File: config.mk
export PLATFORM = ihp-sg13g2
export DESIGN_NAME = uart_tx
export DESIGN_NICKNAME = d
export VERILOG_FILES = /design/src/rtl/uart_pkg.sv /design/src/rtl/uart_bit_timer.sv /design/src/rtl/uart_tx.sv
export SDC_FILE = /design/constraint.sdc
export NUM_CORES = 1
export LEC_CHECK = 0
export BUFFER_PORTS_ARGS = -buffer_cell sg13g2_buf_2
export CAP_MARGIN = 20
export CORE_ASPECT_RATIO = 0.9
export CORE_MARGIN = 22
export CORE_UTILIZATION = 58
export DETAILED_ROUTE_END_ITERATION = 16
export PLACE_DENSITY = 0.79
export SYNTH_ARGS = -nofsm -noshare
export SYNTH_HDL_FRONTEND = slang
export SYNTH_SLANG_ARGS = --single-unit
File: constraint.sdc
create_clock -name clk -period 1.34 [get_ports clk]
set_clock_uncertainty 0.05 [all_clocks]
set_input_delay 0.134 -clock clk [delete_from_list [all_inputs] [get_ports clk]]
set_output_delay 0.134 -clock clk [all_outputs]
set_load 0.005 [all_outputs]
File: src/rtl/uart_pkg.sv
// Shared UART definitions: frame state encoding and bit-period helper.
// Used by both uart_tx and uart_rx so the two ends of the link agree.
package uart_pkg;

  // Frame phases, common to transmitter and receiver.
  typedef enum logic [1:0] {
    IDLE      = 2'd0,
    START_BIT = 2'd1,
    DATA_BITS = 2'd2,
    STOP_BIT  = 2'd3
  } uart_state_e;

  // Number of clock cycles per serial bit (integer division, rounds down).
  function automatic int clks_per_bit(input int clk_freq, input int bit_rate);
    return clk_freq / bit_rate;
  endfunction

endpackage

File: src/rtl/uart_bit_timer.sv
// Bit-period timer: counts 0..CLKS_PER_BIT-1 while enabled and wraps,
// pulsing o_tick on the last count. Held at 0 while disabled, so every
// enabled run starts a full bit period from its first cycle.
module uart_bit_timer #(
  parameter int CLKS_PER_BIT = 87,
  parameter int CNT_W        = $clog2(CLKS_PER_BIT) + 1
) (
  input  logic clk,
  input  logic reset,
  input  logic i_enable,
  output logic o_tick
);

  localparam logic [CNT_W-1:0] LAST_COUNT = CNT_W'(CLKS_PER_BIT - 1);

  logic [CNT_W-1:0] r_count;
  logic             w_tick;

  // Tick is combinational so the owner can act on the same edge the count wraps.
  assign w_tick = i_enable && (r_count == LAST_COUNT);
  assign o_tick = w_tick;

  // Count while enabled, wrap on the tick, clear whenever disabled or reset.
  always_ff @(posedge clk) begin
    if (reset || !i_enable) begin
      r_count <= '0;
    end else if (w_tick) begin
      r_count <= '0;
    end else begin
      r_count <= r_count + CNT_W'(1);
    end
  end

endmodule

File: src/rtl/uart_tx.sv
// UART transmitter. Accepts one word over a valid/ready handshake and sends
// it as start bit (0), PAYLOAD_BITS data bits LSB first, STOP_BITS stop bits (1),
// each lasting CLKS_PER_BIT clocks. The serial line is a register output.
//
// Handshake: a word is taken on a rising edge where i_valid && o_ready.
// o_ready is high in IDLE, and also in the very last cycle of the final stop
// bit, so a producer holding i_valid gets its next start bit immediately after
// the previous stop bit with no idle gap. i_valid while not ready is ignored.
module uart_tx
  import uart_pkg::*;
#(
  parameter int BIT_RATE     = 115200,
  parameter int CLK_FREQ     = 10_000_000,
  parameter int PAYLOAD_BITS = 8,
  parameter int STOP_BITS    = 1
) (
  input  logic                    clk,
  input  logic                    reset,
  input  logic                    i_valid,
  input  logic [PAYLOAD_BITS-1:0] i_data,
  output logic                    o_ready,
  output logic                    o_serial_data,
  output logic                    o_busy,
  output logic                    o_tx_done
);

  localparam int CLKS_PER_BIT = clks_per_bit(CLK_FREQ, BIT_RATE);
  localparam int TIMER_W      = $clog2(CLKS_PER_BIT) + 1;
  localparam int BIT_CNT_W    = $clog2(PAYLOAD_BITS) + 1;

  localparam logic [BIT_CNT_W-1:0] LAST_DATA_BIT = BIT_CNT_W'(PAYLOAD_BITS - 1);
  localparam logic [BIT_CNT_W-1:0] LAST_STOP_BIT = BIT_CNT_W'(STOP_BITS - 1);

  // Reject parameter sets that cannot produce a valid frame.
  if (CLKS_PER_BIT < 2) begin : g_cpb_check
    $error("uart_tx: CLK_FREQ / BIT_RATE must be at least 2");
  end
  if (STOP_BITS < 1 || STOP_BITS > 2) begin : g_stop_check
    $error("uart_tx: STOP_BITS must be 1 or 2");
  end
  if (PAYLOAD_BITS < 1) begin : g_payload_check
    $error("uart_tx: PAYLOAD_BITS must be at least 1");
  end

  uart_state_e              r_state;
  logic [PAYLOAD_BITS-1:0]  r_shift;
  logic [BIT_CNT_W-1:0]     r_bit_cnt;
  logic                     r_serial;
  logic                     r_busy;
  logic                     r_tx_done;

  logic                     w_tick;
  logic                     w_timer_en;
  logic                     w_final_tick;
  logic                     w_accept;
  logic [PAYLOAD_BITS-1:0]  w_shift_next;

  // Bit timer runs for the whole frame and is held at 0 in IDLE.
  assign w_timer_en = (r_state != IDLE);

  uart_bit_timer #(
    .CLKS_PER_BIT (CLKS_PER_BIT),
    .CNT_W        (TIMER_W)
  ) u_bit_timer (
    .clk      (clk),
    .reset    (reset),
    .i_enable (w_timer_en),
    .o_tick   (w_tick)
  );

  // Last cycle of the last stop bit: the frame ends on this edge.
  assign w_final_tick = (r_state == STOP_BIT) && w_tick && (r_bit_cnt == LAST_STOP_BIT);

  // Ready in IDLE or on the closing edge of a frame; never while reset is high.
  assign o_ready  = !reset && ((r_state == IDLE) || w_final_tick);
  assign w_accept = i_valid && o_ready;

  assign w_shift_next = r_shift >> 1;

  // Frame sequencer: state, shift register, bit counter and all line outputs.
  always_ff @(posedge clk) begin
    if (reset) begin
      r_state   <= IDLE;
      r_shift   <= '0;
      r_bit_cnt <= '0;
      r_serial  <= 1'b1;
      r_busy    <= 1'b0;
      r_tx_done <= 1'b0;
    end else begin
      r_tx_done <= 1'b0;
      case (r_state)
        IDLE: begin
          r_bit_cnt <= '0;
          if (w_accept) begin
            r_shift  <= i_data;
            r_state  <= START_BIT;
            r_serial <= 1'b0;
            r_busy   <= 1'b1;
          end
        end

        START_BIT: begin
          if (w_tick) begin
            r_state   <= DATA_BITS;
            r_serial  <= r_shift[0];
            r_bit_cnt <= '0;
          end
        end

        DATA_BITS: begin
          if (w_tick) begin
            if (r_bit_cnt == LAST_DATA_BIT) begin
              r_state   <= STOP_BIT;
              r_serial  <= 1'b1;
              r_bit_cnt <= '0;
            end else begin
              r_shift   <= w_shift_next;
              r_serial  <= w_shift_next[0];
              r_bit_cnt <= r_bit_cnt + BIT_CNT_W'(1);
            end
          end
        end

        STOP_BIT: begin
          if (w_tick) begin
            if (r_bit_cnt == LAST_STOP_BIT) begin
              r_tx_done <= 1'b1;
              r_bit_cnt <= '0;
              if (w_accept) begin
                // Next word starts its start bit right where this stop bit ends.
                r_shift  <= i_data;
                r_state  <= START_BIT;
                r_serial <= 1'b0;
                r_busy   <= 1'b1;
              end else begin
                r_state  <= IDLE;
                r_serial <= 1'b1;
                r_busy   <= 1'b0;
              end
            end else begin
              r_bit_cnt <= r_bit_cnt + BIT_CNT_W'(1);
            end
          end
        end

        default: begin
          r_state  <= IDLE;
          r_serial <= 1'b1;
          r_busy   <= 1'b0;
        end
      endcase
    end
  end

  assign o_serial_data = r_serial;
  assign o_busy        = r_busy;
  assign o_tx_done     = r_tx_done;

endmodule
* After elaboration in Yosys (flattened, before gate mapping)
Index checks and enable logic that the tools add are counted.
Word-level totals: latch bits 0, bits of input ports 11, flip-flop bits (word level) 25, memory bits (read-only) 0, memory bits (writable) 0, memories kept 0
Operators by class: multiply operators 0, $lt $le $gt $ge 0, $add $sub $neg 2, muxes and demuxes 34, shift-type cells 0, eq/ne operators 12, divide/modulo/power cells 0, bitwise operators 2, reductions and logical operators 21
Operators with widths (number):
- 8-bit 2-to-1 mux | 5
- 8-bit case mux with 3 select lines | 1
- 4-bit 2-to-1 mux | 5
- 4-bit case mux with 4 select lines | 1
- 1-bit 2-to-1 mux | 13
- 2-bit 2-to-1 mux | 6
- 2-bit inequality test, second input constant | 6
- 5-bit AND reduction | 2
- 8-bit by 1-bit adder with 8-bit output, second input constant | 1
- 8-bit by 7-bit == test with 1-bit output, second input constant | 1
- 2-bit case mux with 4 select lines | 1
- 6-bit AND reduction | 1
- 1-bit logical AND | 5
- 4-bit by 1-bit adder with 4-bit output, second input constant | 1
- 2-bit == test, second input constant | 2
- 4-bit by 3-bit == test with 1-bit output, second input constant | 1
- 4-bit logical NOT | 1
- 1-bit case mux with 4 select lines | 1
- 4-bit AND reduction | 1
- 2-bit nonzero test | 2
- 3-bit AND reduction | 1
- 3-bit nonzero test | 1
- 3-bit OR reduction | 1
- 2-bit by 1-bit == test with 1-bit output, second input constant | 1
- other kinds (7) | 10

* Logic depth before layout (Yosys ltp)
Gate-level depths: netlist of the first run.
word-level depth 11, depth in mapped cells 7, gate-level depth less buffers 5

* Hierarchy
A second synthesis of the first run with hierarchy kept.
Unflattened totals: cells, all modules 165, area, all modules 2703.3 µm²
Modules (own cells, without submodules):
- uart_tx | cells an instance 121, times used 1, area an instance 1964.9 µm², sequential area each 832.8 µm²
- uart_bit_timer | cells an instance 44, times used 1, area an instance 738.5 µm², sequential area each 391.9 µm²

* Worst setup path after synthesis of the first run
Ideal clock, no wire load.
path kind register -> register, start reg u_bit_timer.r_count[0], end reg r_shift[1], stages on the path, launching flop included 8, path slack 0.157 ns, data arrival time 1.011 ns, data required time 1.168 ns, library setup time 0.122 ns, path buffers 2, clock period less this slack 1.183 ns, cells stage by stage dfrbpq_1 -> nor2b_1 -> nand4_1 -> buf_2 -> or2_2 -> a22oi_1 -> buf_1 -> o21ai_1
On the way: cells in the longest elaborated chain, start to end 11, elaborated cells on any way between the ends 14, classes of those cells 3 x eq/ne; 4 x mux; 7 x reduce/logical
RTL lines:
- start, declared | RTL line uart_bit_timer.sv:16 | logic [CNT_W-1:0] r_count;
- start signal, assigned | RTL line uart_bit_timer.sv:30 | r_count <= r_count + CNT_W'(1);
- 8-bit by 7-bit == test with 1-bit output * | RTL line uart_bit_timer.sv:20 | assign w_tick = i_enable && (r_count == LAST_COUNT);
- 1-bit logical AND * | RTL line uart_bit_timer.sv:20
- 1-bit logical AND (2 in series) | RTL line uart_tx.sv:72 | assign w_final_tick = (r_state == STOP_BIT) && w_tick && (r_bit_cnt == LAST_STOP_BIT);
- 1-bit logical OR | RTL line uart_tx.sv:75 | assign o_ready = !reset && ((r_state == IDLE) || w_final_tick);
- 1-bit logical AND | RTL line uart_tx.sv:75
- 1-bit logical AND | RTL line uart_tx.sv:76 | assign w_accept = i_valid && o_ready;
- 8-bit 2-to-1 mux (3 in series)
- 8-bit case mux with 3 select lines
- end signal, assigned | RTL line uart_tx.sv:95 | r_shift <= i_data;
- end signal, assigned | RTL line uart_tx.sv:117 | r_shift <= w_shift_next;
- end signal, assigned | RTL line uart_tx.sv:131 | r_shift <= i_data;
- end, declared | RTL line uart_tx.sv:46 | logic [PAYLOAD_BITS-1:0] r_shift;
Every way passes the cells marked *; elsewhere a longest branch is shown, timed or not. The select of a mux whose other input is x is not followed. A chain may end at the register's enable or synchronous reset.

* Worst setup path in the final report of the first run
start reg u_bit_timer.r_count[6], end reg r_shift[2]
The elaborated chain is that of the path after synthesis.

==> results of run 1 <==
## final timing paths
| check | start | end | slack (ns) | cells past startpoint |
|---|---|---|---|---|
| hold reg to reg | o_busy$_SDFFE_PP0P_ | o_busy$_SDFFE_PP0P_ | 0.26 | 2 |
| setup reg to reg | u_bit_timer.r_count[6]$_SDFF_PP0_ | r_shift[2]$_SDFFE_PP0P_ | 0.06 | 7 |
| setup / recovery | u_bit_timer.r_count[6]$_SDFF_PP0_ | r_shift[2]$_SDFFE_PP0P_ | 0.06 | 7 |
| hold / removal | i_data[7] | r_shift[7]$_SDFFE_PP0P_ | 0.07 | 3 |
## per-layer routing
metal,share of wire (%),track usage (%),wire (um)
Metal5,0,0,0
Metal4,3.7,0,168
Metal3,40,7.57,1820
Metal2,56,14.6,2560
## cells in the final DEF (no fill, tap or decap), drive strengths merged, types with 5 or more instances in the layout
cell type,Yosys,layout
a21oi,11,11
a221oi,5,5
buf,11,42
dfrbpq,25,25
inv,9,12
nand2,16,16
nand3,13,13
nor2,17,17
nor2b,6,6
o21ai,21,21
tiehi,1,25
## power groups by stage
stage	combinational [uW]	sequential, uW	clock (uW)
after floorplan	57.5	1040	0
after global placement	87.8	1050	0
after detailed placement	89.9	1050	0
after CTS	90.6	1030	320
after global routing	107	1030	347
final	94.9	1030	308
## per-stage QoR
stage | setup TNS [ns] | setup WS (ns) | util [%]
finish | 0 | 0.0587 | 72.8
global route | -0.0325 | -0.0156 | 72.8
CTS | -0.00300 | -0.00300 | 71.2
detailed placement | -0.00779 | -0.00779 | 68.7
global placement | 0 | 0.116 | 68.7
floorplan | 0 | 0.157 | -
## layout make-up
| type | count | area, um^2 |
|---|---|---|
| clock inverter | 3 | 16.3 |
| inverter | 9 | 49.0 |
| sequential | 25 | 1220 |
| multi-input combinational | 126 | 1250 |
| clock buffer | 5 | 72.6 |
| timing repair buffer | 37 | 310 |
| fill | 196 | 1160 |
| tie | 25 | 181 |
## registers in the layout, indices dropped and copies added, names as in the netlist
name and count:
o_busy 1, o_serial_data 1, o_tx_done 1, r_bit_cnt 4
r_shift 8, r_state 2, u_bit_timer.r_count 8
## kinds of logic (layout without fill, tap and decap cells)
| logic type | count (synthesis) | count (layout) | share of synthesized area [%] |
|---|---|---|---|
| xor gates and xnor gates | 7 | 7 | 3.88 |
| DFF | 25 | 25 | 46.7 |
| AOI/OAI and AO/OA | 38 | 38 | 14.5 |
| other | 1 | 25 | 0.277 |
| and+or+nand+nor | 79 | 79 | 27.3 |
| muxes | 2 | 2 | 1.38 |
| buffers and inverters | 20 | 54 | 5.95 |
## worst max-delay path, cell delays in order, from the launching register on
cell and delay (ns):
dfrbpq_1 0.21, nor2b_1 0.13, nand4_1 0.17, buf_1 0.11
or4_1 0.20, a22oi_1 0.10, buf_4 0.14, o21ai_1 0.07
## what timing repair did
item / in CTS / in global routing
setup endpoints to repair: 3 / 14
gates resized for setup: 1 / 4
pin swaps: 2 / 3
cloned: 0 / 0
setup buffers: 2 / 6
==> flow_summary_export.csv, run 1 <==
group,metric,value,unit
route,wirelength,4550,um
yosys,synthMostInstantiatedCell,"dfrbpq_1",
yosys,synthTopCellsByCount,"dfrbpq_1 (25), o21ai_1 (21), nor2_1 (17)",
cells_and_area,drive_gt1_share,13.0,%
sta,finalHoldViolCount,0,
sta,final_max_slew_viol_count,0,
clocking,clk_latency,0.19,ns
die,fp.coreArea,4270,um^2
power,p_per_area,462,nW/um^2
placement,hpwl,3460,um
die,nWellTaps,0,
grt,track_usage,5.30,%
outcome,status,"finished clean",
setup_path,crit_arrival,1.30,ns
job,cap_viol_max_count,0,
route,postRouteAntennaNets,0,
placement,gp_congestion,0.464,
power,seq_power_share,71.9,%
placement,io_buffers,14,
clocking,clk_path_buf_depth,2,
sta,slew_headroom,91.6,%
yosys,synth_ff_type,"dfrbpq_1",
yosys,synth_top_area_share,46.7,%
grt,grt_max_degree,9,
yosys,ys_top_cells_by_area,"dfrbpq_1 (47%), o21ai_1 (7.3%), nor2_1 (4.7%)",
yosys,ys_seq_elements,25,
power,finalPower,1430,uW
placement,dpl.cell_count,214,
clocking,clkTransAtPathRegs,0.05,ns
die,io_pins,15,
sta,layout_worst_path_cycle_share,95.6,%
yosys,syn_inst,172,
power,leakage,0.0885,uW
route,post_drt_wl_per_cell,19.8,um
route,drt_iter0_markers,87,
grt,grt_overflow_total,0,
cells_and_area,fin_area,3110,um^2
yosys,synth_top_area_cell,"dfrbpq_1",
setup_path,crit_path_end_kind,"register",
power,clockPowerShare,21.5,%
placement,place_area,2930,um^2
cells_and_area,syn_to_final_growth,18.5,%
grt,grt_pass1_wl,7290,um
cells_and_area,nets,240,
setup_path,critPathKind,"reg -> reg",
cells_and_area,n_antenna_cell,0,
setup_path,critPathMaxFanout,7,
die,die_x,115,um
die,die_h,108,um
die,die_area,12400,um^2
yosys,ys_types,31,
route,firstDrtPassIters,4,
yosys,seq_area_frac_synth,46.7,%
sta,fmax,0.780,GHz
clocking,cts_root_buffer,"buf_4",
sta,setup_viol,0,
die,start_util,61.4,%
power,p_sw_share,15.7,%
grt,grt_pass1_vias,1250,
setup_path,crit_path_start_kind,"register",
setup_path,cp.required,1.36,ns
clocking,htreeDepth,2,
yosys,synth-warning-count,1,
route,drc,0,
power,power_frac_comb,6.6,%
clocking,cts_tree,"built",
yosys,syn-cell-area,2620,um^2
route,num_vias,1303,
power,vdd_drop_max,3.88,mV
power,p_sw,225,uW
route,routed_via_density,5.67,
sta,max_slew.worst_pin.slew,0.211,ns
sta,min_period,1.28,ns
grt,antenna_found_initial,0,
clocking,cts_sinks,25,
cells_and_area,final_cells,230,
clocking,cts-hold-fix-buffers,0,
yosys,syn_area_per_cell,15.2,um^2
clocking,cts_made_buffers,5,
power,p_int,1210,uW
sta,drv_fanout,0,
sta,hold_slack,0.0678,ns
min_path,worstHoldPathType,"in -> reg",
die,rows,16,
Note: power is estimated with default switching activity, not from simulation.
==> inputs of run 2 (changes only) <==
--- a/config.mk
+++ b/config.mk
@@ -11,7 +11,10 @@
 export CORE_MARGIN = 22
 export CORE_UTILIZATION = 58
 export DETAILED_ROUTE_END_ITERATION = 16
+export GPL_TIMING_DRIVEN = 0
 export PLACE_DENSITY = 0.79
+export REMOVE_ABC_BUFFERS = 1
+export SKIP_LAST_GASP = 1
 export SYNTH_ARGS = -nofsm -noshare
 export SYNTH_HDL_FRONTEND = slang
 export SYNTH_SLANG_ARGS = --single-unit
==> run 2 against run 1 <==
Effect of this change:
- die area stayed put
- count of clock-buffer cells in the layout did not move
- utilization grew 2.0 points
- combinational power is 9% higher
- worst hold slack lost 0.036 ns
- sequential power barely moved
- global-route usage grew 0.35 points
- maximum frequency down 0.19%
- final cell count up 3.0%
- critical endpoint is now o_busy$_SDFFE_PP0P_
- largest power group unchanged
==> flow_summary_export.csv, run 2 (synthesis results as in run 1) <==
group,metric,value,unit
outcome,status,"finished clean",
sta,fin_tns_setup,0,ns
min_path,hp-start,"reset",
setup_path,crit_path_end_kind,"register",
sta,grt_setup_unrepaired,"true",
route,post_drt_wl_per_cell,20.0,um
sta,fmax,0.779,GHz
cells_and_area,top_regs,"r_shift: 8 flops, u_bit_timer.r_count: 8 flops, r_bit_cnt: 4 flops",
sta,final_max_slew_viol_count,0,
setup_path,reg2reg_depth,8,
clocking,clk_path_buf_depth,2,
clocking,htreeDepth,2,
grt,grt_pass1_vias,1346,
clocking,cts_made_buffers,5,
clocking,cts_sinks,25,
sta,drv_fanout,0,
cells_and_area,layout_commonest_cell,"tiehi",
job,cap_viol_max_count,0,
die,die_area,12400,um^2
setup_path,critPathKind,"reg -> reg",
power,leakage,0.0838,uW
min_path,worstHoldPathType,"in -> reg",
route,routed_via_density,5.86,
route,routed.top_layer,"Metal4",
die,rows,16,
route,postRouteAntennaNets,0,
grt,track_usage,5.66,%
setup_path,rr_endpoint,"o_busy$_SDFFE_PP0P_",
cells_and_area,syn_to_final_growth,21.8,%
min_path,whs_endpoint,"r_state[1]$_SDFFE_PP0P_",
placement,io_buffers,14,
route,num_vias,1390,
grt,grt_max_degree,9,
sta,min_period,1.28,ns
placement,gp_congestion,0.476,
sta,layout_worst_path_cycle_share,95.8,%
sta,max_slew.worst_pin.slew,0.213,ns
route,drc,0,
power,vdd_drop_max,3.68,mV
grt,grt_pass1_wl,7830,um
grt,antenna_found_initial,0,
route,firstDrtPassIters,4,
route,wl_metal3,2010,um
placement,hpwl,3360,um
setup_path,critPathMaxFanout,8,
cells_and_area,layout_common_cells,"tiehi (25), buf_1 (22), o21ai_1 (21), dfrbpq_1 (21), buf_2 (19)",
clocking,cts-hold-fix-buffers,0,
min_path,hold_path_depth,2,
clocking,cts_tree,"built",
power,p_per_area,453,nW/um^2
cells_and_area,seqCellArea,1230,um^2
clocking,clk_latency,0.20,ns
route,drt_iter0_markers,124,
cells_and_area,multi_input_area,1260,um^2
setup_path,crit_path_start_kind,"register",
die,die_x,115,um
sta,finalHoldViolCount,0,
die,io_pins,15,
die,nWellTaps,0,
power,finalPower,1450,uW
sta,slew_headroom,91.5,%
die,fp.coreArea,4270,um^2
route,wl_metal2,2510,um
cells_and_area,drive_gt1_share,17.3,%
setup_path,cp.required,1.37,ns
cells_and_area,nets,247,
die,start_util,61.4,%
cells_and_area,n_antenna_cell,0,
setup_path,rrSetupSlack,0.06,ns
clocking,clkTransAtPathRegs,0.05,ns
setup_path,crit-reg2reg-launch,"r_bit_cnt[0]$_SDFFE_PP0P_",
cells_and_area,fillers,195,
setup_path,crit_arrival,1.31,ns
clocking,cts_root_buffer,"buf_4",
sta,setup_viol,0,
route,wirelength,4740,um
grt,grt_overflow_total,0,
route,wl_metal4,221,um
die,die_h,108,um
run 2: area by class of cell:
class,count,share of cell area [%]
sequential,25,38.6
timing repair buffer,44,12.0
tie,25,5.68
clock buffer,5,2.27
clock inverter,3,0.511
inverter,9,1.53
multi-input combinational,126,39.4
run 2: metrics by stage:
stage	instances	hold WS [ns]	instance area, um^2	util [%]	setup WS [ns]
2_1_floorplan	185	0.134	2690	-	-0.0593
3_3_place_gp	199	0.245	2820	66.0	-0.335
3_5_place_dp	211	0.228	2900	68.0	-0.263
4_1_cts	231	0.0236	3110	72.9	0.00298
5_1_grt	237	0.0198	3190	74.8	-0.00736
6_report	237	0.0323	3190	74.8	0.0563
run 2: worst max-delay path by stage:
stage	from	endpoint	slack, ns	cells past startpoint
final	r_bit_cnt[0]$_SDFFE_PP0P_	o_busy$_SDFFE_PP0P_	0.06	8
after global routing	r_bit_cnt[0]$_SDFFE_PP0P_	r_shift[6]$_SDFFE_PP0P_	-0.007	7
after CTS	u_bit_timer.r_count[0]$_SDFF_PP0_	r_shift[6]$_SDFFE_PP0P_	0.003	7
after detailed placement	u_bit_timer.r_count[0]$_SDFF_PP0_	r_shift[6]$_SDFFE_PP0P_	-0.26	6
after global placement	u_bit_timer.r_count[0]$_SDFF_PP0_	r_shift[2]$_SDFFE_PP0P_	-0.34	5
after floorplan	u_bit_timer.r_count[0]$_SDFF_PP0_	r_shift[0]$_SDFFE_PP0P_	-0.06	5
run 2: routing by layer:
metal | vias up | GRT usage, %
Metal5 | - | 0
Metal4 | 0 | 0
Metal3 | 58 | 8.26
Metal2 | 615 | 15.3
Metal1 | 717 | -
run 2: repair_timing:
item	in CTS	in global routing
setup buffers	12	6
endpoints found under the hold margin	0	0
setup endpoints to repair	15	15
resized for setup	2	14
pin swaps	8	7
run 2: power breakdown:
group / internal (uW) / switching (uW)
Clock: 145 / 169
Combinational: 43.2 / 59.4
Sequential: 1030 / 4.79
run 2: worst max-delay path, stage by stage, from the launching register on:
cell and delay, ns:
dfrbpq_1 0.19, buf_4 0.10, nor4_2 0.15, buf_2 0.12, nand4_1 0.15, o21ai_1 0.19, buf_1 0.13, a21oi_1 0.04
nor2_1 0.05
==> inputs of run 3 (changes only) <==
--- a/config.mk
+++ b/config.mk
@@ -5,7 +5,7 @@
 export SDC_FILE = /design/constraint.sdc
 export NUM_CORES = 1
 export LEC_CHECK = 0
-export BUFFER_PORTS_ARGS = -buffer_cell sg13g2_buf_2
+export BUFFER_PORTS_ARGS = -buffer_cell sg13g2_buf_4
 export CAP_MARGIN = 20
 export CORE_ASPECT_RATIO = 0.9
 export CORE_MARGIN = 22
@@ -14,6 +14,7 @@
 export GPL_TIMING_DRIVEN = 0
 export PLACE_DENSITY = 0.79
 export REMOVE_ABC_BUFFERS = 1
+export SETUP_SLACK_MARGIN = 0.3
 export SKIP_LAST_GASP = 1
 export SYNTH_ARGS = -nofsm -noshare
 export SYNTH_HDL_FRONTEND = slang
==> run 3 against run 2 <==
Effect of this change:
- final cell count grew 8.4%
- critical path type unchanged
- global-route usage grew 1.1 points
- sequential power is essentially flat
- power grew 2.8%
- die area is the same
- sequential share of layout area shrank 4.5 points
- non-clock buffer count grew 20
- via count grew 15%
- first-iteration DRC count grew 130%
==> flow_summary_export.csv, run 3 (synthesis results as in run 1) <==
group,metric,value,unit
setup_path,critPathKind,"reg -> reg",
cells_and_area,syn_to_final_growth,39.0,%
die,die_x,115,um
min_path,worstHoldPathType,"in -> reg",
sta,fin_ws,0.0163,ns
outcome,status,"finished clean",
die,fp.coreArea,4270,um^2
clocking,cts_sinks,25,
clocking,clkTransAtPathRegs,0.05,ns
setup_path,cp.required,1.35,ns
die,die_area,12400,um^2
route,firstDrtPassIters,4,
cells_and_area,nets,267,
setup_path,rrSetupSlack,0.02,ns
job,cap_viol_max_count,0,
clocking,htreeDepth,2,
grt,antenna_found_initial,0,
clocking,cts_root_buffer,"buf_4",
clocking,clk_path_buf_depth,2,
cells_and_area,layout_common_cells,"buf_1 (25), tiehi (25), buf_4 (22)",
setup_path,crit_path_end_kind,"register",
sta,min_period,1.32,ns
die,nWellTaps,0,
placement,io_buffers,14,
sta,drv_fanout,0,
setup_path,crit_path_start_kind,"register",
cells_and_area,top_regs,"r_shift: 8 flops, u_bit_timer.r_count: 8 flops, r_bit_cnt: 4 flops",
sta,max_slew.worst_pin.slew,0.202,ns
placement,dp_slack,-0.295,ns
grt,grt_max_degree,9,
sta,finalHoldViolCount,0,
route,drc,0,
clocking,cts_made_buffers,5,
route,routed_via_density,6.21,
power,leakage,0.0713,uW
setup_path,crit_start,"r_bit_cnt[0]$_SDFFE_PP0P_",
setup_path,reg2reg_depth,8,
route,num_vias,1595,
power,p_per_area,408,nW/um^2
setup_path,crit_arrival,1.34,ns
cells_and_area,n_antenna_cell,0,
clocking,cts_tree,"built",
sta,slew_headroom,92.0,%
grt,grt_pass1_vias,1471,
setup_path,crit_end,"r_shift[1]$_SDFFE_PP0P_",
grt,grt_pass1_wl,9040,um
route,wirelength,6580,um
route,drt_iter0_markers,285,
route,postRouteAntennaNets,0,
sta,setup_viol,0,
power,vdd_drop_max,4.32,mV
cells_and_area,drive_gt1_share,30.0,%
die,die_h,108,um
clocking,clk_latency,0.20,ns
die,rows,16,
placement,gp_congestion,0.480,
die,start_util,61.4,%
sta,layout_worst_path_cycle_share,98.8,%
cells_and_area,final_util,85.4,%
sta,fmax,0.755,GHz
route,post_drt_wl_per_cell,25.6,um
sta,grt_setup_unrepaired,"true",
setup_path,crit-reg2reg-launch,"r_bit_cnt[0]$_SDFFE_PP0P_",
grt,track_usage,6.73,%
placement,hpwl,3390,um
grt,grt_overflow_total,0,
die,io_pins,15,
setup_path,rr_endpoint,"r_shift[1]$_SDFFE_PP0P_",
sta,final_max_slew_viol_count,0,
setup_path,critPathMaxFanout,8,
==> run 3: cell types whose count changed in the layout (fill, tap and decap cells not counted), sizes merged <==
| cell | previous run | this run |
|---|---|---|
| buf | 49 | 68 |
| dlygate4sd3 | 0 | 1 |
==> run 3: final cells by class <==
type | count | area, um^2
clock inverter | 3 | 16.3
inverter | 9 | 50.8
clock buffer | 5 | 72.6
sequential | 25 | 1240
multi-input combinational | 126 | 1310
fill | 134 | 622
tie | 25 | 181
timing repair buffer | 64 | 773
==> run 3: worst max-delay path: stages, from the launching register on <==
cell and delay, ns:
dfrbpq_2 0.20, buf_4 0.11, nand3_1 0.18, buf_2 0.14, o21ai_1 0.09, or4_1 0.11, a22oi_1 0.07, buf_2 0.12
o21ai_1 0.11
==> run 3: worst min path at each step <==
stage / from / end / slack, ns / cells past startpoint
floorplan: reset / r_shift[7]$_SDFFE_PP0P_ / 0.13 / 1
global placement: r_shift[3]$_SDFFE_PP0P_ / r_shift[3]$_SDFFE_PP0P_ / 0.25 / 2
detailed placement: reset / r_shift[7]$_SDFFE_PP0P_ / 0.22 / 2
CTS: reset / r_shift[7]$_SDFFE_PP0P_ / 0.008 / 2
global route: i_data[7] / r_shift[7]$_SDFFE_PP0P_ / 0.06 / 3
finish: i_data[7] / r_shift[7]$_SDFFE_PP0P_ / 0.07 / 3
==> run 3: per-layer routing <==
layer	global-route usage [%]	routed length, um	vias up
Metal1	-	-	762
Metal2	19.0	3150	722
Metal3	8.89	2590	108
Metal4	0.484	811	3
Metal5	0	34	-
==> run 3: report_power, final <==
part           total [uW]  switching [uW]  internal (uW)
logic                 127            68.0           58.7
clock network         329             184            145
registers            1030            5.84           1030
==> run 3: metrics by stage <==
step           hold WS (ns)  power (uW)  instance area (um^2)  cells  TNS (ns)
6_report             0.0674        1490                  3650    257         0
5_1_grt              0.0592        1540                  3650    257    -0.154
4_1_cts             0.00837        1460                  3440    249         0
3_5_place_dp          0.224        1140                  2970    210     -2.29
3_3_place_gp          0.245        1140                  2890    199     -3.50
2_1_floorplan         0.134        1090                  2690    185    -0.415
==> run 3: what timing repair did <==
item	in CTS	in global routing
gates resized for setup	31	28
setup buffers	31	7
hold buffers	0	1
cloned	0	0
endpoints found under the setup margin	26	26
pin swaps	20	20
endpoints found under the hold margin	0	1
